File: src/rtl/ldl_rr_pkg.sv
// Shared constants and helpers for the ldl round-robin arbiter.
package ldl_rr_pkg;

    localparam int unsigned BIN_WIDTH_DEF = 3;

    // Requester count is always a power of two derived from the index width.
    function automatic int unsigned req_width(input int unsigned bw);
        return 32'(1) << bw;
    endfunction

endpackage

File: src/rtl/ldl_rr_pick.sv
// Combinational round-robin pick: first set request after the last-grant pointer, wrapping.
module ldl_rr_pick
    import ldl_rr_pkg::*;
#(
    parameter int unsigned BIN_WIDTH = BIN_WIDTH_DEF,
    localparam int unsigned REQ_WIDTH = req_width(BIN_WIDTH)
) (
    input  logic [REQ_WIDTH-1:0] req,
    input  logic [BIN_WIDTH-1:0] last,
    output logic                 any,
    output logic [REQ_WIDTH-1:0] gnt,
    output logic [BIN_WIDTH-1:0] idx
);

    logic [BIN_WIDTH:0]   sh;
    logic [REQ_WIDTH-1:0] rot;
    logic [BIN_WIDTH-1:0] off;

    // Rotate so that index last+1 lands at bit 0.
    assign sh  = {1'b0, last} + (BIN_WIDTH+1)'(1);
    assign rot = REQ_WIDTH'({req, req} >> sh);

    // Descending scan leaves the lowest set rotated bit in off.
    always_comb begin
        off = '0;
        for (int i = REQ_WIDTH - 1; i >= 0; i--) begin
            if (rot[i]) off = BIN_WIDTH'(i);
        end
    end

    // Rotate back; modulo wrap falls out of the power-of-two index width.
    assign any = |req;
    assign idx = last + BIN_WIDTH'(1) + off;
    assign gnt = any ? (REQ_WIDTH'(1) << idx) : '0;

endmodule

File: src/rtl/ldl_rr_arbiter.sv
// Round-robin arbiter with registered valid/ready grant stage (one-hot and binary grant).
module ldl_rr_arbiter
    import ldl_rr_pkg::*;
#(
    parameter int unsigned BIN_WIDTH = BIN_WIDTH_DEF,
    localparam int unsigned REQ_WIDTH = req_width(BIN_WIDTH)
) (
    input  logic                 clk,
    input  logic                 rst,
    input  logic [REQ_WIDTH-1:0] req,
    input  logic                 ready,
    output logic                 valid,
    output logic [REQ_WIDTH-1:0] ack,
    output logic [BIN_WIDTH-1:0] bin
);

    logic [BIN_WIDTH-1:0] last;
    logic                 load;
    logic                 pick_any;
    logic [REQ_WIDTH-1:0] pick_gnt;
    logic [BIN_WIDTH-1:0] pick_idx;

    ldl_rr_pick #(
        .BIN_WIDTH (BIN_WIDTH)
    ) u_pick (
        .req  (req),
        .last (last),
        .any  (pick_any),
        .gnt  (pick_gnt),
        .idx  (pick_idx)
    );

    // Slot is empty or being accepted this edge.
    assign load = !valid || ready;

    // Output stage and pointer; a held grant stays put until accepted.
    always_ff @(posedge clk or negedge rst) begin
        if (!rst) begin
            valid <= 1'b0;
            ack   <= '0;
            bin   <= '0;
            last  <= BIN_WIDTH'(REQ_WIDTH - 1);
        end else if (load) begin
            if (pick_any) begin
                valid <= 1'b1;
                ack   <= pick_gnt;
                bin   <= pick_idx;
                last  <= pick_idx;
            end else begin
                valid <= 1'b0;
                ack   <= '0;
                bin   <= '0;
            end
        end
    end

endmodule

File: config.mk
export PLATFORM = asap7
export DESIGN_NAME = ldl_rr_arbiter
export DESIGN_NICKNAME = d
export VERILOG_FILES = /design/src/rtl/ldl_rr_pkg.sv /design/src/rtl/ldl_rr_pick.sv /design/src/rtl/ldl_rr_arbiter.sv
export SDC_FILE = /design/constraint.sdc
export NUM_CORES = 1
export LEC_CHECK = 0
export ABC_AREA = 1
export ABC_CLOCK_PERIOD_IN_PS = 840
export CAP_MARGIN = 20
export CORE_ASPECT_RATIO = 1.5
export CORE_MARGIN = 1
export CORE_UTILIZATION = 65
export CORNER = TC
export DETAILED_ROUTE_END_ITERATION = 12
export DONT_BUFFER_PORTS = 1
export PLACE_DENSITY = 0.84
export SLEW_MARGIN = 20
export SYNTH_ARGS = -nofsm -noshare
export SYNTH_HDL_FRONTEND = slang
export SYNTH_SLANG_ARGS = --single-unit
File: constraint.sdc
# times in ps, capacitances in fF
create_clock -name clk -period 840 [get_ports clk]
set_clock_uncertainty 15 [all_clocks]
set_input_delay 168 -clock clk [delete_from_list [all_inputs] [get_ports clk]]
set_output_delay 168 -clock clk [all_outputs]
set_load 1 [all_outputs]
File: asap7_excerpts/config.mk
# Some lines of asap7/config.mk
# A value set with ?= is a default, which the design's own settings replace.
export DONT_USE_CELLS          = *x1p*_ASAP7* *xp*_ASAP7*
export DONT_USE_CELLS          += SDF* ICG*
export PLACE_DENSITY ?= 0.60
export MIN_ROUTING_LAYER       ?= M2
export MIN_CLK_ROUTING_LAYER   ?= M4
export MAX_ROUTING_LAYER       ?= M7
File: asap7_excerpts/tech.lef
# Some lines of asap7/lef/asap7_tech_1x_201209.lef
LAYER M1
  TYPE ROUTING ;
  DIRECTION VERTICAL ;
  PITCH 0.036 ;
  WIDTH 0.018 ;
END M1
LAYER M2
  TYPE ROUTING ;
  DIRECTION HORIZONTAL ;
  WIDTH 0.018 ;
  PITCH 0.045 0.036 ;
END M2
LAYER M3
  TYPE ROUTING ;
  DIRECTION VERTICAL ;
  PITCH 0.036 ;
  WIDTH 0.018 ;
END M3
LAYER M4
  TYPE ROUTING ;
  DIRECTION HORIZONTAL ;
  PITCH 0.048 ;
  WIDTH 0.024 ;
END M4
LAYER M5
  TYPE ROUTING ;
  DIRECTION VERTICAL ;
  PITCH 0.048 ;
  WIDTH 0.024 ;
END M5
LAYER M6
  TYPE ROUTING ;
  DIRECTION HORIZONTAL ;
  PITCH 0.064 ;
  WIDTH 0.032 ;
END M6
LAYER M7
  TYPE ROUTING ;
  DIRECTION VERTICAL ;
  PITCH 0.064 ;
  WIDTH 0.032 ;
  TYPE ROUTING ;
  DIRECTION VERTICAL ;
END M7
# Some lines of asap7/lef/asap7sc7p5t_28_R_1x_220121a.lef
SITE asap7sc7p5t
  CLASS CORE ;
  SIZE 0.054 BY 0.270 ;
END asap7sc7p5t
File: asap7_excerpts/setRC.tcl
# Some lines of asap7/setRC.tcl
# kohm/um and fF/um, for estimates until the routed wires are extracted.
set_layer_rc -layer M2 -resistance 4.62311E-02 -capacitance 1.84542E-01
set_layer_rc -layer M3 -resistance 3.63251E-02 -capacitance 1.53955E-01
set_layer_rc -layer M4 -resistance 2.03083E-02 -capacitance 1.89434E-01
set_layer_rc -layer M5 -resistance 1.93005E-02 -capacitance 1.71593E-01
set_layer_rc -layer M6 -resistance 1.18619E-02 -capacitance 1.76146E-01
set_layer_rc -layer M7 -resistance 1.25311E-02 -capacitance 1.47030E-01
set_wire_rc -signal -resistance 3.23151E-02 -capacitance 1.73323E-01
set_wire_rc -clock -resistance 5.13971E-02 -capacitance 1.44549E-01
File: asap7_excerpts/cells.lib
/* Parts of the Liberty data used for synthesis and timing (excerpt, values as in the source). It
   holds, for a selection of cell families, the type with the most instances after synthesis of the
   first run. Some cells of the worst setup path after layout of the first run are included. Some of
   that path's arcs have their delay table, with only the index points near the path's slews and
   loads. All files have the units and conditions of the first. Other cells, attributes and tables
   are omitted. */
/* asap7/lib/NLDM/asap7sc7p5t_AO_RVT_TT_nldm_211120.lib.gz */
library (asap7sc7p5t_AO_RVT_TT_nldm_211120) {
  delay_model : table_lookup;
  capacitive_load_unit (1,ff);
  leakage_power_unit : "1pW";
  time_unit : "1ps";
  voltage_unit : "1V";
  input_threshold_pct_fall : 50;
  input_threshold_pct_rise : 50;
  nom_temperature : 25;
  nom_voltage : 0.7;
  output_threshold_pct_fall : 50;
  output_threshold_pct_rise : 50;
  slew_lower_threshold_pct_fall : 10;
  slew_lower_threshold_pct_rise : 10;
  slew_upper_threshold_pct_fall : 90;
  slew_upper_threshold_pct_rise : 90;
  operating_conditions (PVT_0P7V_25C) {
    process : 1;
    temperature : 25;
    voltage : 0.7;
  }
  lu_table_template (delay_template_7x7_x1) {
    variable_1 : input_net_transition;
    variable_2 : total_output_net_capacitance;
  }
  cell (AOI21x1_ASAP7_75t_R) {
    area : 0.11664;
    leakage_power () {
      value : 126.959;
    }
    pin (Y) {
      direction : output;
      function : "(!A1 * !B) + (!A2 * !B)";
      timing () {
        related_pin : "A2";
        timing_sense : negative_unate;
        timing_type : combinational;
        cell_rise (delay_template_7x7_x1) {
          index_1 ("10, 20");
          index_2 ("0.36, 0.72, 1.44, 2.88");
          values ( \
            "10.205, 11.6247, 14.4887, 20.0967", \
            "12.4691, 14.1163, 17.1697, 22.8172" \
          );
        }
      }
    }
    pin (A1) {
      direction : input;
      capacitance : 1.11252;
      rise_capacitance : 1.09883;
      fall_capacitance : 1.11252;
    }
    pin (A2) {
      direction : input;
      capacitance : 0.963289;
      rise_capacitance : 0.963289;
      fall_capacitance : 0.962465;
    }
    pin (B) {
      direction : input;
      capacitance : 1.13437;
      rise_capacitance : 1.13437;
      fall_capacitance : 1.1324;
    }
  }
}
/* asap7/lib/NLDM/asap7sc7p5t_INVBUF_RVT_TT_nldm_220122.lib.gz */
library (asap7sc7p5t_INVBUF_RVT_TT_nldm_211120) {
  lu_table_template (delay_template_7x7_x1) {
    variable_1 : input_net_transition;
    variable_2 : total_output_net_capacitance;
  }
  cell (INVx1_ASAP7_75t_R) {
    area : 0.04374;
    leakage_power () {
      value : 51.1588;
    }
    pin (Y) {
      direction : output;
      function : "!A";
      timing () {
        related_pin : "A";
        timing_sense : negative_unate;
        timing_type : combinational;
        cell_rise (delay_template_7x7_x1) {
          index_1 ("10, 20, 40");
          index_2 ("0.72, 1.44, 2.88");
          values ( \
            "8.69936, 11.6159, 17.3129", \
            "11.5932, 15.2686, 21.1646", \
            "15.6899, 20.6986, 28.2361" \
          );
        }
      }
    }
    pin (A) {
      direction : input;
      capacitance : 0.619928;
      rise_capacitance : 0.619928;
      fall_capacitance : 0.619647;
    }
  }
}
/* asap7/lib/NLDM/asap7sc7p5t_OA_RVT_TT_nldm_211120.lib.gz */
library (asap7sc7p5t_OA_RVT_TT_nldm_211120) {
  lu_table_template (delay_template_7x7_x1) {
    variable_1 : input_net_transition;
    variable_2 : total_output_net_capacitance;
  }
  cell (OAI21x1_ASAP7_75t_R) {
    area : 0.11664;
    leakage_power () {
      value : 140.085;
    }
    pin (Y) {
      direction : output;
      function : "(!A1 * !A2) + (!B)";
      timing () {
        related_pin : "A2";
        timing_sense : negative_unate;
        timing_type : combinational;
        cell_fall (delay_template_7x7_x1) {
          index_1 ("5, 10, 20, 40");
          index_2 ("0.72, 1.44, 2.88, 5.76");
          values ( \
            "7.93771, 10.0274, 14.1564, 22.3488", \
            "9.15038, 11.2579, 15.4091, 23.6117", \
            "11.1191, 13.4981, 17.8524, 26.0543", \
            "14.0621, 16.9359, 21.9755, 30.9006" \
          );
        }
      }
    }
    pin (A1) {
      direction : input;
      capacitance : 1.1124;
      rise_capacitance : 1.1124;
      fall_capacitance : 1.09705;
    }
    pin (A2) {
      direction : input;
      capacitance : 0.952497;
      rise_capacitance : 0.952497;
      fall_capacitance : 0.952422;
    }
    pin (B) {
      direction : input;
      capacitance : 1.25069;
      rise_capacitance : 1.24855;
      fall_capacitance : 1.25069;
    }
  }
}
/* asap7/lib/NLDM/asap7sc7p5t_SEQ_RVT_TT_nldm_220123.lib */
library (asap7sc7p5t_SEQ_RVT_TT_nldm_220123) {
  cell (DFFASRHQNx1_ASAP7_75t_R) {
    area : 0.37908;
    leakage_power () {
      value : 288.555;
    }
    pin (QN) {
      direction : output;
      function : "IQN";
    }
    pin (CLK) {
      direction : input;
      capacitance : 0.462899;
      rise_capacitance : 0.462899;
      fall_capacitance : 0.461096;
    }
    pin (D) {
      direction : input;
      capacitance : 0.561679;
      rise_capacitance : 0.561679;
      fall_capacitance : 0.558755;
    }
    pin (RESETN) {
      direction : input;
      capacitance : 0.73979;
      rise_capacitance : 0.73979;
      fall_capacitance : 0.737324;
    }
    pin (SETN) {
      direction : input;
      capacitance : 1.07945;
      rise_capacitance : 1.07724;
      fall_capacitance : 1.07945;
    }
    ff (IQN,IQNN) {
      clear : "!SETN";
      clocked_on : "CLK";
      next_state : "!D";
      preset : "!RESETN";
    }
  }
}
/* asap7/lib/NLDM/asap7sc7p5t_SIMPLE_RVT_TT_nldm_211120.lib.gz */
library (asap7sc7p5t_SIMPLE_RVT_TT_nldm_211120) {
  lu_table_template (delay_template_7x7_x1) {
    variable_1 : input_net_transition;
    variable_2 : total_output_net_capacitance;
  }
  cell (AND3x1_ASAP7_75t_R) {
    area : 0.08748;
    pin (Y) {
      direction : output;
      function : "(A * B * C)";
      timing () {
        related_pin : "C";
        timing_sense : positive_unate;
        timing_type : combinational;
        cell_rise (delay_template_7x7_x1) {
          index_1 ("80, 160, 320");
          index_2 ("0.72, 1.44, 2.88");
          values ( \
            "33.3822, 37.2865, 43.9505", \
            "39.6781, 43.7865, 50.6245", \
            "48.1156, 52.6303, 59.9047" \
          );
        }
      }
    }
    pin (A) {
      direction : input;
      capacitance : 0.589755;
      rise_capacitance : 0.589102;
      fall_capacitance : 0.589755;
    }
    pin (B) {
      direction : input;
      capacitance : 0.553015;
      rise_capacitance : 0.553015;
      fall_capacitance : 0.541101;
    }
    pin (C) {
      direction : input;
      capacitance : 0.55229;
      rise_capacitance : 0.55229;
      fall_capacitance : 0.539277;
    }
  }
  cell (NAND2x1_ASAP7_75t_R) {
    area : 0.08748;
    leakage_power () {
      value : 91.2355;
    }
    pin (Y) {
      direction : output;
      function : "(!A) + (!B)";
    }
    pin (A) {
      direction : input;
      capacitance : 0.990183;
      rise_capacitance : 0.990183;
      fall_capacitance : 0.953971;
    }
    pin (B) {
      direction : input;
      capacitance : 0.990331;
      rise_capacitance : 0.988843;
      fall_capacitance : 0.990331;
    }
  }
  cell (NAND2x2_ASAP7_75t_R) {
    area : 0.1458;
    pin (Y) {
      direction : output;
      function : "(!A) + (!B)";
      timing () {
        related_pin : "B";
        timing_sense : negative_unate;
        timing_type : combinational;
        cell_fall (delay_template_7x7_x1) {
          index_1 ("10, 20, 40");
          index_2 ("2.88, 5.76");
          values ( \
            "10.4692, 14.6821", \
            "13.2746, 17.8812", \
            "17.0663, 23.338" \
          );
        }
      }
    }
    pin (A) {
      direction : input;
      capacitance : 1.92205;
      rise_capacitance : 1.92205;
      fall_capacitance : 1.84754;
    }
    pin (B) {
      direction : input;
      capacitance : 2.03952;
      rise_capacitance : 2.03814;
      fall_capacitance : 2.03952;
    }
  }
  cell (NOR2x1_ASAP7_75t_R) {
    area : 0.08748;
    pin (Y) {
      direction : output;
      function : "(!A * !B)";
      timing () {
        related_pin : "B";
        timing_sense : negative_unate;
        timing_type : combinational;
        cell_fall (delay_template_7x7_x1) {
          index_1 ("10, 20, 40");
          index_2 ("2.88, 5.76");
          values ( \
            "16.4448, 25.7787", \
            "19.867, 29.299", \
            "26.2043, 36.3938" \
          );
        }
      }
    }
    pin (A) {
      direction : input;
      capacitance : 1.00136;
      rise_capacitance : 0.963743;
      fall_capacitance : 1.00136;
    }
    pin (B) {
      direction : input;
      capacitance : 1.01718;
      rise_capacitance : 1.01718;
      fall_capacitance : 1.01471;
    }
  }
}
Word level (Yosys, flattened, before mapping)
Index checks and enable logic that the tools add are counted.

Register bits: 15. Bits in latches: 0. RAM bits: 0. Bits in read-only memories: 0. Bits of input ports: 11. Output and inout bits: 12. Logic and storage cells: 24. Memories kept: 0.

Add/sub/neg operators: 3. Multiply operators: 0. Divide/modulo/power cells: 0. Magnitude comparators: 0. Equality and inequality tests: 0. Shift operators: 2. Muxes and demuxes: 11. Bitwise logic cells: 0. Reductions and logical operators: 4.

Operator list (count): two-way mux 3 bit (9); right shift 16 x 4 -> 8 bit (1); two-way mux 8 bit (1); OR reduction 8 bit (1); left shift 1 x 3 -> 8 bit (first input constant) (1); adder 3 x 1 -> 4 bit (second input constant) (1); adder 3 x 1 -> 3 bit (second input constant) (1); adder 3 bit (1); AND reduction 2 bit (1); zero test 1 bit (1); logical OR 1 bit (1); two-way mux 1 bit (1).

Logic depth before layout (Yosys ltp)
Gate-level depths: netlist of the first run.

Depth in word-level cells: 13. Mapped depth: 18. Mapped depth without buffers: 16.

Modules after synthesis
A second synthesis of the first run with hierarchy kept.

Cell total of the unflattened synthesis: 214. Area, all modules: 26.346 um^2.

By module, submodules not included: ldl_rr_pick (times used 1, cells an instance 135, area an instance 15.717 um^2, seq. area each 0.000 um^2); ldl_rr_arbiter (times used 1, cells an instance 79, area an instance 10.629 um^2, seq. area each 5.686 um^2).

Worst setup path after synthesis of the first run
OpenSTA, ideal clock, no wires.

Kind: input to register. Start point: in req[5]. End point: reg bin[2]. Setup time: 26.4 ps. Arrival time: 476.7 ps. Data required time: 798.6 ps. Slack: 321.9 ps. Stages on the path: 17. Path buffers: 1. Cell sequence: INVx1 > NAND2x1 > AND3x1 > NOR2x1 > NAND2x2 > NAND2x2 > INVx2 > OAI21x1 > AOI21x1 > OAI21x1 > FAx1 > XOR2x2 > INVx1 > NAND2x1 > AO21x1 > BUFx6f > OAI22x1.

Cells in the longest elaborated chain, start to end: 11. Elaborated cells between the ends (all ways): 12. Classes of those cells: add/sub: 1; shift: 1; mux: 9; reduce/logical: 1.

Ends and longest elaborated chain: start: declaration (RTL line ldl_rr_arbiter.sv:10) `input logic [REQ_WIDTH-1:0] req,`; right shift 16 x 4 -> 8 bit (RTL line ldl_rr_pick.sv:21) `assign rot = REQ_WIDTH'({req, req} >> sh);`; two-way mux 3 bit (8 in a row) (RTL line ldl_rr_pick.sv:27) `if (rot[i]) off = BIN_WIDTH'(i);`; adder 3 bit (RTL line ldl_rr_pick.sv:33) `assign idx = last + BIN_WIDTH'(1) + off;`; two-way mux 3 bit (*) (RTL line ldl_rr_arbiter.sv:44) `if (pick_any) begin`; end signal: assignment (RTL line ldl_rr_arbiter.sv:47) `bin <= pick_idx;`; end: declaration (RTL line ldl_rr_arbiter.sv:14) `output logic [BIN_WIDTH-1:0] bin`.

Mark *: on every way between the ends. The rest lies on a longest branch, timed or not. A chain may end at the register's enable or synchronous reset.

Final worst setup path of the first run
Start point: reg last[1]. End point: reg ack[5].

Cells in the longest elaborated chain, start to end: 13. Elaborated cells between the ends (all ways): 14. Classes of those cells: add/sub: 3; shift: 2; mux: 9.

Ends and longest elaborated chain: start: declaration (RTL line ldl_rr_arbiter.sv:17) `logic [BIN_WIDTH-1:0] last;`; start signal: assignment (RTL line ldl_rr_arbiter.sv:42) `last <= BIN_WIDTH'(REQ_WIDTH - 1);`; start signal: assignment (RTL line ldl_rr_arbiter.sv:48) `last <= pick_idx;`; adder 3 x 1 -> 4 bit (RTL line ldl_rr_pick.sv:20) `assign sh = {1'b0, last} + (BIN_WIDTH+1)'(1);`; right shift 16 x 4 -> 8 bit (RTL line ldl_rr_pick.sv:21); two-way mux 3 bit (8 in a row) (RTL line ldl_rr_pick.sv:27); adder 3 bit (*) (RTL line ldl_rr_pick.sv:33); left shift 1 x 3 -> 8 bit (*) (RTL line ldl_rr_pick.sv:34) `assign gnt = any ? (REQ_WIDTH'(1) << idx) : '0;`; two-way mux 8 bit (*) (RTL line ldl_rr_arbiter.sv:44); end signal: assignment (RTL line ldl_rr_arbiter.sv:46) `ack <= pick_gnt;`; end: declaration (RTL line ldl_rr_arbiter.sv:13) `output logic [REQ_WIDTH-1:0] ack,`.

Marks and branches as above.

Cells and area after synthesis of the first run, for the excerpt's cell types
Cells by type: NAND2x1 (count 57, total area 4.986 um^2); OAI21x1 (count 31, total area 3.616 um^2); AOI21x1 (count 30, total area 3.499 um^2); INVx1 (count 29, total area 1.268 um^2); DFFASRHQNx1 (count 15, total area 5.686 um^2); NOR2x1 (count 7, total area 0.612 um^2); NAND2x2 (count 6, total area 0.875 um^2); AND3x1 (count 4, total area 0.350 um^2); other types (17) (count 38, total area 4.680 um^2); total (count 217, total area 25.573 um^2).

Worst setup path after layout of the first run, arc by arc
Extracted parasitics: loads include the wires, and delays are computed at the effective capacitance, not at the whole load.

Kind: register to register. Clock arrival at the launching flip-flop: 42.2 ps.

Arc by arc: DFFASRHQNx1 (timing arc CLK -> QN, edges rise -> fall, input wire delay 0.0 ps, slew at the input 25.3 ps, output load 20.33 fF, cell delay 135.2 ps, output arrival 177.5 ps); INVx2 (timing arc A -> Y, edges fall -> rise, input wire delay 3.1 ps, slew at the input 161.9 ps, output load 21.42 fF, cell delay 100.3 ps, output arrival 280.8 ps); AND3x1 (timing arc C -> Y, edges rise -> rise, input wire delay 2.6 ps, slew at the input 136.3 ps, output load 1.07 fF, cell delay 39.8 ps, output arrival 323.2 ps); NOR2x1 (timing arc B -> Y, edges rise -> fall, input wire delay 0.1 ps, slew at the input 17.7 ps, output load 3.12 fF, cell delay 19.8 ps, output arrival 343.0 ps); NAND2x2 (timing arc B -> Y, edges fall -> rise, input wire delay 0.2 ps, slew at the input 27.8 ps, output load 2.10 fF, cell delay 17.0 ps, output arrival 360.2 ps); NAND2x2 (timing arc B -> Y, edges rise -> fall, input wire delay 0.2 ps, slew at the input 39.2 ps, output load 4.17 fF, cell delay 19.6 ps, output arrival 379.9 ps); INVx2 (timing arc A -> Y, edges fall -> rise, input wire delay 0.2 ps, slew at the input 24.1 ps, output load 1.00 fF, cell delay 10.6 ps, output arrival 390.7 ps); OAI21x1 (timing arc A2 -> Y, edges rise -> fall, input wire delay 0.1 ps, slew at the input 11.0 ps, output load 1.02 fF, cell delay 10.2 ps, output arrival 401.0 ps); AOI21x1 (timing arc A2 -> Y, edges fall -> rise, input wire delay 0.1 ps, slew at the input 18.8 ps, output load 1.05 fF, cell delay 15.2 ps, output arrival 416.3 ps); OAI21x1 (timing arc A2 -> Y, edges rise -> fall, input wire delay 0.1 ps, slew at the input 18.7 ps, output load 4.57 fF, cell delay 22.2 ps, output arrival 438.6 ps); FAx1 (timing arc CI -> CON, edges fall -> rise, input wire delay 0.3 ps, slew at the input 67.7 ps, output load 1.06 fF, cell delay 39.2 ps, output arrival 478.1 ps); XOR2x2 (timing arc B -> Y, edges rise -> fall, input wire delay 0.1 ps, slew at the input 57.8 ps, output load 2.08 fF, cell delay 36.5 ps, output arrival 514.7 ps); INVx1 (timing arc A -> Y, edges fall -> rise, input wire delay 0.1 ps, slew at the input 17.5 ps, output load 1.08 fF, cell delay 12.6 ps, output arrival 527.3 ps); NAND2x1 (timing arc A -> Y, edges rise -> fall, input wire delay 0.1 ps, slew at the input 14.4 ps, output load 2.04 fF, cell delay 13.6 ps, output arrival 541.0 ps); AO21x1 (timing arc A1 -> Y, edges fall -> fall, input wire delay 0.2 ps, slew at the input 17.5 ps, output load 7.15 fF, cell delay 45.8 ps, output arrival 587.0 ps); OAI21x1 (timing arc A1 -> Y, edges fall -> rise, input wire delay 0.6 ps, slew at the input 55.8 ps, output load 0.70 fF, cell delay 21.8 ps, output arrival 609.4 ps).

Arrival time: 609.5 ps. Data required time: 848.6 ps. Slack: 239.1 ps.

==> results of run 1 <==
cell usage after synthesis (2+ instances only):
cell type    number
AO21x1            5
OR3x1             5
NOR2x1            7
NAND2x1          57
BUFx6f            5
AND3x1            4
AOI21x1          30
BUFx2             3
OAI21x1          31
INVx1            29
OAI22x1           2
AND2x4            3
INVx2             3
NAND3x1           2
BUFx12f           2
NAND2x2           6
DFFASRHQNx1      15
metal layers:
layer | global-route usage, % | wire (um) | part of all wire [%]
M2 | 12.5 | 121 | 29
M3 | 19.7 | 242 | 59
M4 | 2.31 | 35 | 8.5
M5 | 2.88 | 14 | 3.4
M6 | 0 | 0 | 0
M7 | 0 | 0 | 0
logic make-up after synthesis:
| group | share of synthesized area [%] |
|---|---|
| buffers and inverters | 12.1 |
| adders and majority gates | 0.798 |
| and+or+nand+nor | 33.4 |
| DFF | 22.2 |
| other | 0.171 |
| xor gates and xnor gates | 0.627 |
| AOI/OAI and AO/OA | 30.7 |
flip-flops by register name, indices dropped and copies added, names as in the netlist:
signal / count
ack: 8
bin: 3
last: 3
valid: 1
final timing paths:
| check | from | to | slack (ps) | cells after the start |
|---|---|---|---|---|
| setup / recovery | last[1] | ack[5] | 239 | 15 |
| min in group asynchronous | rst | last[0] | 76 | 0 |
| hold reg to reg | bin[0] | bin[0] | 41 | 1 |
| setup reg to reg | last[1] | ack[5] | 239 | 15 |
| max in group asynchronous | rst | last[1] | 708 | 0 |
| hold / removal | bin[0] | bin[0] | 41 | 1 |
cell usage in the layout (no fill, tap or decap), types with 2 or more instances in the layout:
| cell | Yosys | layout |
|---|---|---|
| AND2x4 | 3 | 3 |
| NAND3x1 | 2 | 2 |
| OAI21x1 | 31 | 31 |
| INVx1 | 29 | 29 |
| NAND2x2 | 6 | 6 |
| BUFx2 | 3 | 4 |
| AND3x1 | 4 | 4 |
| OAI22x1 | 2 | 2 |
| INVx2 | 3 | 3 |
| DFFASRHQNx1 | 15 | 15 |
| NOR2x1 | 7 | 7 |
| NAND2x1 | 57 | 57 |
| AO21x1 | 5 | 5 |
| OR3x1 | 5 | 5 |
| TIEHIx1 | 1 | 15 |
| AOI21x1 | 30 | 30 |
layout make-up:
cell class / count / area (um2)
timing repair buffer: 1 / 0.0875
tap: 56 / 1.63
clock buffer: 4 / 0.292
fill: 217 / 11.6
tie: 15 / 0.656
multi-input combinational: 158 / 16.7
inverter: 33 / 1.63
sequential: 15 / 5.69
report_power, final:
| group | switching (mW) | internal, mW |
|---|---|---|
| Sequential | 0.0171 | 0.0296 |
| Clock | 0.00624 | 0.00484 |
| Combinational | 0.129 | 0.0745 |
| Total | 0.152 | 0.109 |
worst max-delay path, cell delays in order, from the launching register on:
cell         delay (ps)
DFFASRHQNx1         135
INVx2               100
AND3x1               40
NOR2x1               20
NAND2x2              17
NAND2x2              20
INVx2                11
OAI21x1              10
AOI21x1              15
OAI21x1              22
FAx1                 39
XOR2x2               37
INVx1                13
NAND2x1              14
AO21x1               46
OAI21x1              22
==> summary.txt, run 1 <==
Logic synthesis
  – Ys async rst share: 100%
  – Syn Std Cell Area: 25.6 um2
  – Synth warnings: 1
  – Post-Syn Instances: roughly 220
  – Unique cell type count in the Yosys netlist: 25
  – #FFs+latches synth: 15
  – Dominant cells by area after synthesis: DFFASRHQNx1, NAND2x1, OAI21x1
  – Sequential area share after synthesis: ~22%
  – Top FF cell, synth: DFFASRHQNx1
  – Yosys top cell area share: between 20% and 30%
  – Area leader, netlist: DFFASRHQNx1
  – Avg Cell Area, Syn: ~0.12 um2

Clocking
  – Clock Tree Buf Depth: 2
  – Skew-Pair Late Insertion Delay: around 42 ps
  – CTS Buf Count: 3
  – Root Driver: BUFx2
  – Postcts setup bufs: 0
  – H-tree levels: 1
  – CTS tree: done
  – Hold_buf cts: 0
  – Worst-path clk slew: around 25 ps
  – Post-CTS resize count: 0
  – CTS sink cnt: 15

Route
  – Final wirelength: slightly above 400 um
  – DR iter-0 viols: 21
  – Post-route ant nets: 0
  – DR vias: ~1,700
  – Remaining DRCs: 0
  – Wirelength per Cell: around 1.5 um
  – Via/cell ratio: between 5 and 6
  – Pre-Repair DR Iteration Count: 4

Cells and area
  – Post-route design area: about 27 um2
  – Finished Layout Cells: around 280
  – Nets@finish: approximately 240
  – Util after Layout: 69.6%
  – Area Overhead vs Synth: 4.51%
  – Ant diodes: 0
  – Ratio of cells with drive above 1 in the final layout: just over 9%

Die
  – Width of the die: slightly above 7 um
  – Ports: 23
  – Die ar.: slightly below 70 um2
  – Row cnt: 28
  – Core region area: 38.4 um2
  – Die Ht: approximately 9.7 um
  – Initial Util: roughly two thirds

STA
  – Fin. max-slew vios: 0
  – Final hold viol count: 0
  – Final setup violation count: 0
  – Tcrit/Tclk final: 71.5%
  – Post-Route Setup TNS: 0 ps
  – PnR worst setup slack: 239 ps
  – Slew @ Worst Pin: between 150 and 200 ps
  – Max_slew headroom: a little under two fifths
  – RSZ-0062 raised after global routing: false
  – Final Hold Slack: a little over 40 ps
  – Fmax: between 1500 and 2000 MHz
  – Minimum clock period: about 600 ps

Placement
  – Hpwl dp: approximately 360 um
  – Placed insts: around 280
  – Port Buf Inserts: 0
  – Worst slack, placed: 237 ps
  – DP Area: 26.4 um2
  – Routability cong.: between 0.5 and 0.6

Power and ir drop
  – Power, Total: approximately 0.26 mW
  – Worst IR Drop VDD: 3970 uV
  – Leak Pwr: 16.4 nW
  – PwrDens: 9770 nW/um2

Run
  – MaxCap Viol Count: 0

Global routing
  – Global-route wire length before repair: 691 um
  – Vias in the first global route: approximately 1,600
  – Global route overflow: 0
  – Largest net degree at the start of global routing: 19
  – GR Util All Layers: under 10%

Worst setup path
  – CP Launch Type: flop
  – Worst Path Required: around 850 ps
  – Critical path type: reg2reg
  – Worst setup EP type: flop
  – Critical path fanouts, max: 18
  – Critical Path AT: between 600 and 700 ps

Hold path
  – Hold Path Class: reg2reg

Run status
  – Status: complete, no violations
Note: power is estimated with default switching activity, not from simulation.
==> run 2, diff against run 1 <==
--- a/config.mk
+++ b/config.mk
@@ -5,16 +5,16 @@
 export SDC_FILE = /design/constraint.sdc
 export NUM_CORES = 1
 export LEC_CHECK = 0
-export ABC_AREA = 1
-export ABC_CLOCK_PERIOD_IN_PS = 840
+export ABC_AREA = 0
+export ABC_CLOCK_PERIOD_IN_PS = 567
 export CAP_MARGIN = 20
 export CORE_ASPECT_RATIO = 1.5
 export CORE_MARGIN = 1
-export CORE_UTILIZATION = 65
+export CORE_UTILIZATION = 62
 export CORNER = TC
 export DETAILED_ROUTE_END_ITERATION = 12
 export DONT_BUFFER_PORTS = 1
-export PLACE_DENSITY = 0.84
+export PLACE_DENSITY = 0.8
 export SLEW_MARGIN = 20
 export SYNTH_ARGS = -nofsm -noshare
 export SYNTH_HDL_FRONTEND = slang
==> constraint.sdc (replaced) <==
# times in ps, capacitances in fF
create_clock -name clk -period 567 [get_ports clk]
set_clock_uncertainty 15 [all_clocks]
set_input_delay 113.4 -clock clk [delete_from_list [all_inputs] [get_ports clk]]
set_output_delay 113.4 -clock clk [all_outputs]
set_load 1 [all_outputs]
==> summary.txt, run 2 <==
Route
  – Via/cell ratio: 6.54 (+9.4%)
  – WL M2: 90 um (-26%)
  – Top Layer Used: M5
  – DR vias: 1,348 (-20%)
  – M3 wire length: 203 um (-16%)
  – Pre-Repair DR Iteration Count: 2 (-2)
  – M4 wire len: 32 um (-8.6%)
  – DR iter-0 viols: 35 (+67%)
  – Final wirelength: 339 um (-18%)
  – Wirelength per Cell: 1.65 um (+12%)
  – Post-route ant nets: 0 (unchanged)
  – Remaining DRCs: 0 (unchanged)

Clocking
  – Worst-path clk slew: 25 ps (about the same)
  – Hold_buf cts: 0 (unchanged)
  – CTS Buf Count: 3 (unchanged)
  – CTS sink cnt: 15 (unchanged)
  – H-tree levels: 1 (unchanged)
  – Clock Tree Buf Depth: 2 (unchanged)
  – CTS tree: done
  – Post-CTS resize count: 0 (unchanged)
  – Root Driver: BUFx2
  – Skew-Pair Late Insertion Delay: 43 ps (about the same)
  – Postcts setup bufs: 0 (unchanged)

STA
  – Slew @ Worst Pin: 99.4 ps (-100 ps)
  – Final hold viol count: 0 (unchanged)
  – Minimum clock period: 475 ps (-126 ps)
  – Final setup violation count: 0 (unchanged)
  – Fmax: 2110 MHz (+27%)
  – Tcrit/Tclk final: 83.7% (+12 points)
  – Max_slew headroom: 68.9% (+31 points)
  – Fin. max-slew vios: 0 (unchanged)
  – Post-Route Setup TNS: 0 ps (unchanged)
  – RSZ-0062 raised after global routing: false

Logic synthesis
  – Avg Cell Area, Syn: 0.130 um2 (+10%)
  – Yosys top cell area share: 30.2% (+8.0 points)
  – Post-synth top cells: INVx1, DFFASRHQNx1, OA211x2
  – Unique cell type count in the Yosys netlist: 35 (+40%)
  – Synth warnings: 1 (unchanged)
  – Sequential area share after synthesis: 30.2% (+8.0 points)
  – #FFs+latches synth: 15 (unchanged)
  – Dominant cells by area after synthesis: DFFASRHQNx1, OA211x2, OA21x2
  – Most common cell in the synthesized netlist: INVx1
  – Post-Syn Instances: 145 (-33%)
  – Top FF cell, synth: DFFASRHQNx1
  – Area leader, netlist: DFFASRHQNx1
  – Ys async rst share: 100% (unchanged)
  – Syn Std Cell Area: 18.8 um2 (-26%)

Global routing
  – GR Util All Layers: 7.72% (-0.15 points)
  – Global route overflow: 0 (unchanged)
  – Vias in the first global route: 1,302 (-20%)
  – Global-route wire length before repair: 556 um (-20%)
  – Largest net degree at the start of global routing: 26 (+7)

Placement
  – Port Buf Inserts: 0 (unchanged)
  – Placed insts: 202 (-27%)
  – Routability cong.: 0.507 (-4.6%)
  – Hpwl dp: 286 um (-20%)

Cells and area
  – Most frequent cells in the layout: INVx1, DFFASRHQNx1, TIEHIx1, OA211x2, NAND2x1
  – Max reg flops: 8 (unchanged)
  – Finished Layout Cells: 206 (-27%)
  – Ratio of cells with drive above 1 in the final layout: 30.4% (+21 points)
  – Biggest register: ack
  – Area Overhead vs Synth: 8.98%
  – Top flop regs: ack (8), bin (3), last (3)
  – Ant diodes: 0 (unchanged)
  – Most common cell after layout, fill and taps aside: INVx1
  – Nets@finish: 171 (-28%)

Hold path
  – Hold Path Class: in2async

Die
  – Initial Util: 65.6% (-1.0 points)
  – Die ar.: 56.8 um2 (-18%)
  – Width of the die: 6.50 um (-8.7%)
  – Core region area: 28.7 um2 (-25%)
  – Row cnt: 24 (-14%)
  – Die Ht: 8.75 um (-9.7%)
  – Ports: 23 (unchanged)

Worst setup path
  – Critical Path AT: 488 ps (-122 ps)
  – CP Launch Type: flop
  – Worst setup EP type: flop
  – Critical path fanouts, max: 25 (+7)
  – Worst Path Required: 580 ps (-269 ps)
  – Critical path type: reg2reg
  – R2R depth: 12 (-3)

Run status
  – Status: complete, no violations

Run
  – MaxCap Viol Count: 0 (unchanged)
-- run 2: critical path: stages, from the launching register on --
cell and delay (ps):
DFFASRHQNx1 60, BUFx3 44, AND2x2 38, AO21x1 27
OR3x1 31, AND4x1 21, OA31x2 28, OA21x2 27
OAI21x1 15, FAx1 67, INVx1 24, AND3x1 31
AO32x2 29
-- run 2: kinds of logic after synthesis --
logic type	after synthesis	synth area share, %
AO/OA/AOI/OAI	56	34.8
XOR/XNOR	3	2.71
adder cells (fa/ha/maj)	2	1.78
flip-flops	15	30.2
AND/OR/NAND/NOR	39	20.8
buffers and inverters	29	9.53
other	1	0.232
-- run 2: per-layer routing --
layer	vias up	GRT usage, %
M1	517	-
M2	731	11.5
M3	86	19.7
M4	14	2.16
M5	0	3.08
M6	0	0
M7	-	0
-- run 2: path summary, 6_finish.rpt --
| check | endpoint | startpoint | slack, ps |
|---|---|---|---|
| setup / recovery | ack[3] | last[1] | 92 |
| setup reg to reg | ack[3] | last[1] | 92 |
| hold / removal | last[1] | rst | 22 |
| max in group asynchronous | last[2] | rst | 489 |
| hold reg to reg | ack[2] | ack[2] | 41 |
| min in group clk | ack[2] | ack[2] | 41 |
-- run 2: cell type report --
cell class                 instances  area, um2
inverter                          22       1.01
tie                               15      0.656
multi-input combinational        100       11.3
tap                               48       1.40
clock buffer                       4      0.292
fill                             154       8.18
timing repair buffer               2      0.175
sequential                        15       5.69
-- run 2: stage by stage --
step	instance area, um2	setup WS (ps)	utilization, %	hold WS, ps
detailed placement	20.2	95.6	70.5	42.7
floorplan	19.4	121	-	40.1
CTS	20.5	95.5	71.5	22.3
finish	20.5	92.2	71.5	21.5
global placement	20.2	105	70.5	41.8
global route	20.5	79.0	71.5	19.2
Power of run 2 is left out: the tool's default activity adds up to more than one toggle a clock period on the data nets, which glitch-free logic cannot reach.
==> run 3, diff against run 2 <==
--- a/config.mk
+++ b/config.mk
@@ -6,7 +6,7 @@
 export NUM_CORES = 1
 export LEC_CHECK = 0
 export ABC_AREA = 0
-export ABC_CLOCK_PERIOD_IN_PS = 567
+export ABC_CLOCK_PERIOD_IN_PS = 490
 export CAP_MARGIN = 20
 export CORE_ASPECT_RATIO = 1.5
 export CORE_MARGIN = 1
==> constraint.sdc (replaced) <==
# times in ps, capacitances in fF
create_clock -name clk -period 490 [get_ports clk]
set_clock_uncertainty 15 [all_clocks]
set_input_delay 98 -clock clk [delete_from_list [all_inputs] [get_ports clk]]
set_output_delay 98 -clock clk [all_outputs]
set_load 1 [all_outputs]
==> summary.txt, run 3 (synthesis gave the netlist of run 2 again) <==
Worst setup path
  – Slowest stage delay, CP: 69 ps (about the same)
  – Worst Path Required: 505 ps (-75 ps)
  – CP Launch Type: flop
  – Crit-path cells: BUFx6f > AND2x2 > AO21x1 > OR3x1 > AND4x1 > OA31x2 > OA21x2 > OAI21x1 > FAx1 > INVx1 > AND3x1 > AO32x2
  – Worst setup EP type: flop
  – Critical path type: reg2reg
  – Critical path fanouts, max: 25 (unchanged)
  – Slowest stage cell, crit path: FAx1
  – Critical Path AT: 481 ps (-7 ps)

Global routing
  – Grt M3 use: 19.5% (-0.22 points)
  – Gr busiest metal: M3
  – Vias in the first global route: 1,320 (+1.4%)
  – Largest net degree at the start of global routing: 26 (unchanged)
  – Routing usage on M2: 11.5% (-0.021 points)
  – Global-route wire length before repair: 555 um (-0.18%)
  – GR Util M4: 1.49% (-0.67 points)
  – Global route overflow: 0 (unchanged)
  – GR Util All Layers: 7.59% (-0.13 points)

Route
  – DR vias: 1,407 (+4.4%)
  – Via/cell ratio: 6.80 (+3.9%)
  – Wirelength per Cell: 1.71 um (+3.9%)
  – WL M2: 92 um (+2.2%)
  – DR iter-0 viols: 41 (+17%)
  – M3 wire length: 211 um (+3.9%)
  – Final wirelength: 354 um (+4.4%)
  – Pre-Repair DR Iteration Count: 3 (+1)
  – Remaining DRCs: 0 (unchanged)
  – Post-route ant nets: 0 (unchanged)
  – M4 wire len: 32 um (unchanged)

Die
  – Width of the die: 6.50 um (unchanged)
  – Die ar.: 56.8 um2 (unchanged)
  – Die Ht: 8.75 um (unchanged)
  – Initial Util: 65.6% (unchanged)
  – Row cnt: 24 (unchanged)
  – Core region area: 28.7 um2 (unchanged)
  – Ports: 23 (unchanged)

Run status
  – Status: complete, no violations

STA
  – Fmax: 2150 MHz (+2.0%)
  – RSZ-0062 raised after global routing: false
  – Final setup violation count: 0 (unchanged)
  – Max_slew headroom: 77.6% (+8.7 points)
  – Tcrit/Tclk final: 95.0% (+11 points)
  – Post-Route Setup TNS: 0 ps (unchanged)
  – Final Hold Slack: 3.13 ps (-18.4 ps)
  – Minimum clock period: 466 ps (-9.16 ps)
  – Slew @ Worst Pin: 71.7 ps (-27.7 ps)
  – Fin. max-slew vios: 0 (unchanged)
  – Final hold viol count: 0 (unchanged)

Cells and area
  – Ant diodes: 0 (unchanged)
  – Register area: 5.69 um2 (unchanged)
  – Most common cell after layout, fill and taps aside: INVx1
  – Biggest register: ack
  – Area of the multi-input gates: 11.3 um2 (unchanged)
  – Area Overhead vs Synth: 10.5%
  – Nets@finish: 172 (+0.58%)
  – Most frequent cells in the layout: INVx1, DFFASRHQNx1, TIEHIx1, OA211x2, NAND2x1
  – Post-route design area: 20.8 um2 (+1.4%)
  – FILL cells: 162 (+5.2%)
  – Max reg flops: 8 (unchanged)
  – Top flop regs: ack (8), bin (3), last (3)
  – Ratio of cells with drive above 1 in the final layout: 30.8% (+0.44 points)

Clocking
  – H-tree levels: 1 (unchanged)
  – Clock Tree Buf Depth: 2 (unchanged)
  – CTS sink cnt: 15 (unchanged)
  – CTS Buf Count: 3 (unchanged)
  – Skew-Pair Late Insertion Delay: 44 ps (+2 ps)
  – Postcts setup bufs: 0 (unchanged)
  – Hold_buf cts: 0 (unchanged)
  – Worst-path clk slew: 30 ps (+4 ps)
  – Root Driver: BUFx2
  – CTS tree: done
  – Post-CTS resize count: 0 (unchanged)

Placement
  – Hpwl dp: 299 um (+4.4%)
  – DP Area: 20.4 um2 (+0.72%)
  – Routability cong.: 0.538 (+6.2%)
  – Port Buf Inserts: 0 (unchanged)

Hold path
  – Hold Path Class: in2async

Run
  – MaxCap Viol Count: 0 (unchanged)
[run 3: changes by cell type in the layout (fill, tap and decap cells not counted), sizes merged]
cell / previous run / this run
BUF: 6 / 7
[run 3: final timing paths]
path                              start       to  cells past startpoint  slack, ps
worst min register to register   ack[4]   ack[4]                      1         41
worst min-delay path                rst  last[1]                      0          3
min in group clk                 ack[4]   ack[4]                      1         41
max in group asynchronous           rst  last[0]                      0        429
worst max-delay path            last[1]   ack[3]                     12         24
worst max register to register  last[1]   ack[3]                     12         24
[run 3: critical path, delay by kind of cell, from the launching register on]
kind            cells  cell delay (ps)
fa+ha+maj           1               69
compound gates      5              126
buf+inv             2               58
flops               1               65
simple gates        4              113
[run 3: area by class of cell]
class	count	share of cell area, %
tie	15	3.16
tap	48	6.73
inverter	22	4.84
multi-input combinational	100	54.3
sequential	15	27.3
timing repair buffer	3	1.54
clock buffer	4	2.03
[run 3: stage by stage]
stage / setup WS (ps) / utilization (%) / std cells
2_1_floorplan: 54.1 / - / 159
3_3_place_gp: 44.7 / 71.0 / 203
3_5_place_dp: 33.0 / 71.0 / 203
4_1_cts: 33.6 / 72.5 / 207
5_1_grt: 15.9 / 72.5 / 207
6_report: 24.4 / 72.5 / 207
[run 3: per-layer routing]
layer / up-vias / share of wire, %
M1: 519 / -
M2: 777 / 26
M3: 92 / 60
M4: 19 / 9.0
M5: 0 / 4.8
M6: 0 / 0
M7: - / 0
Power of run 3 is left out for the same reason.
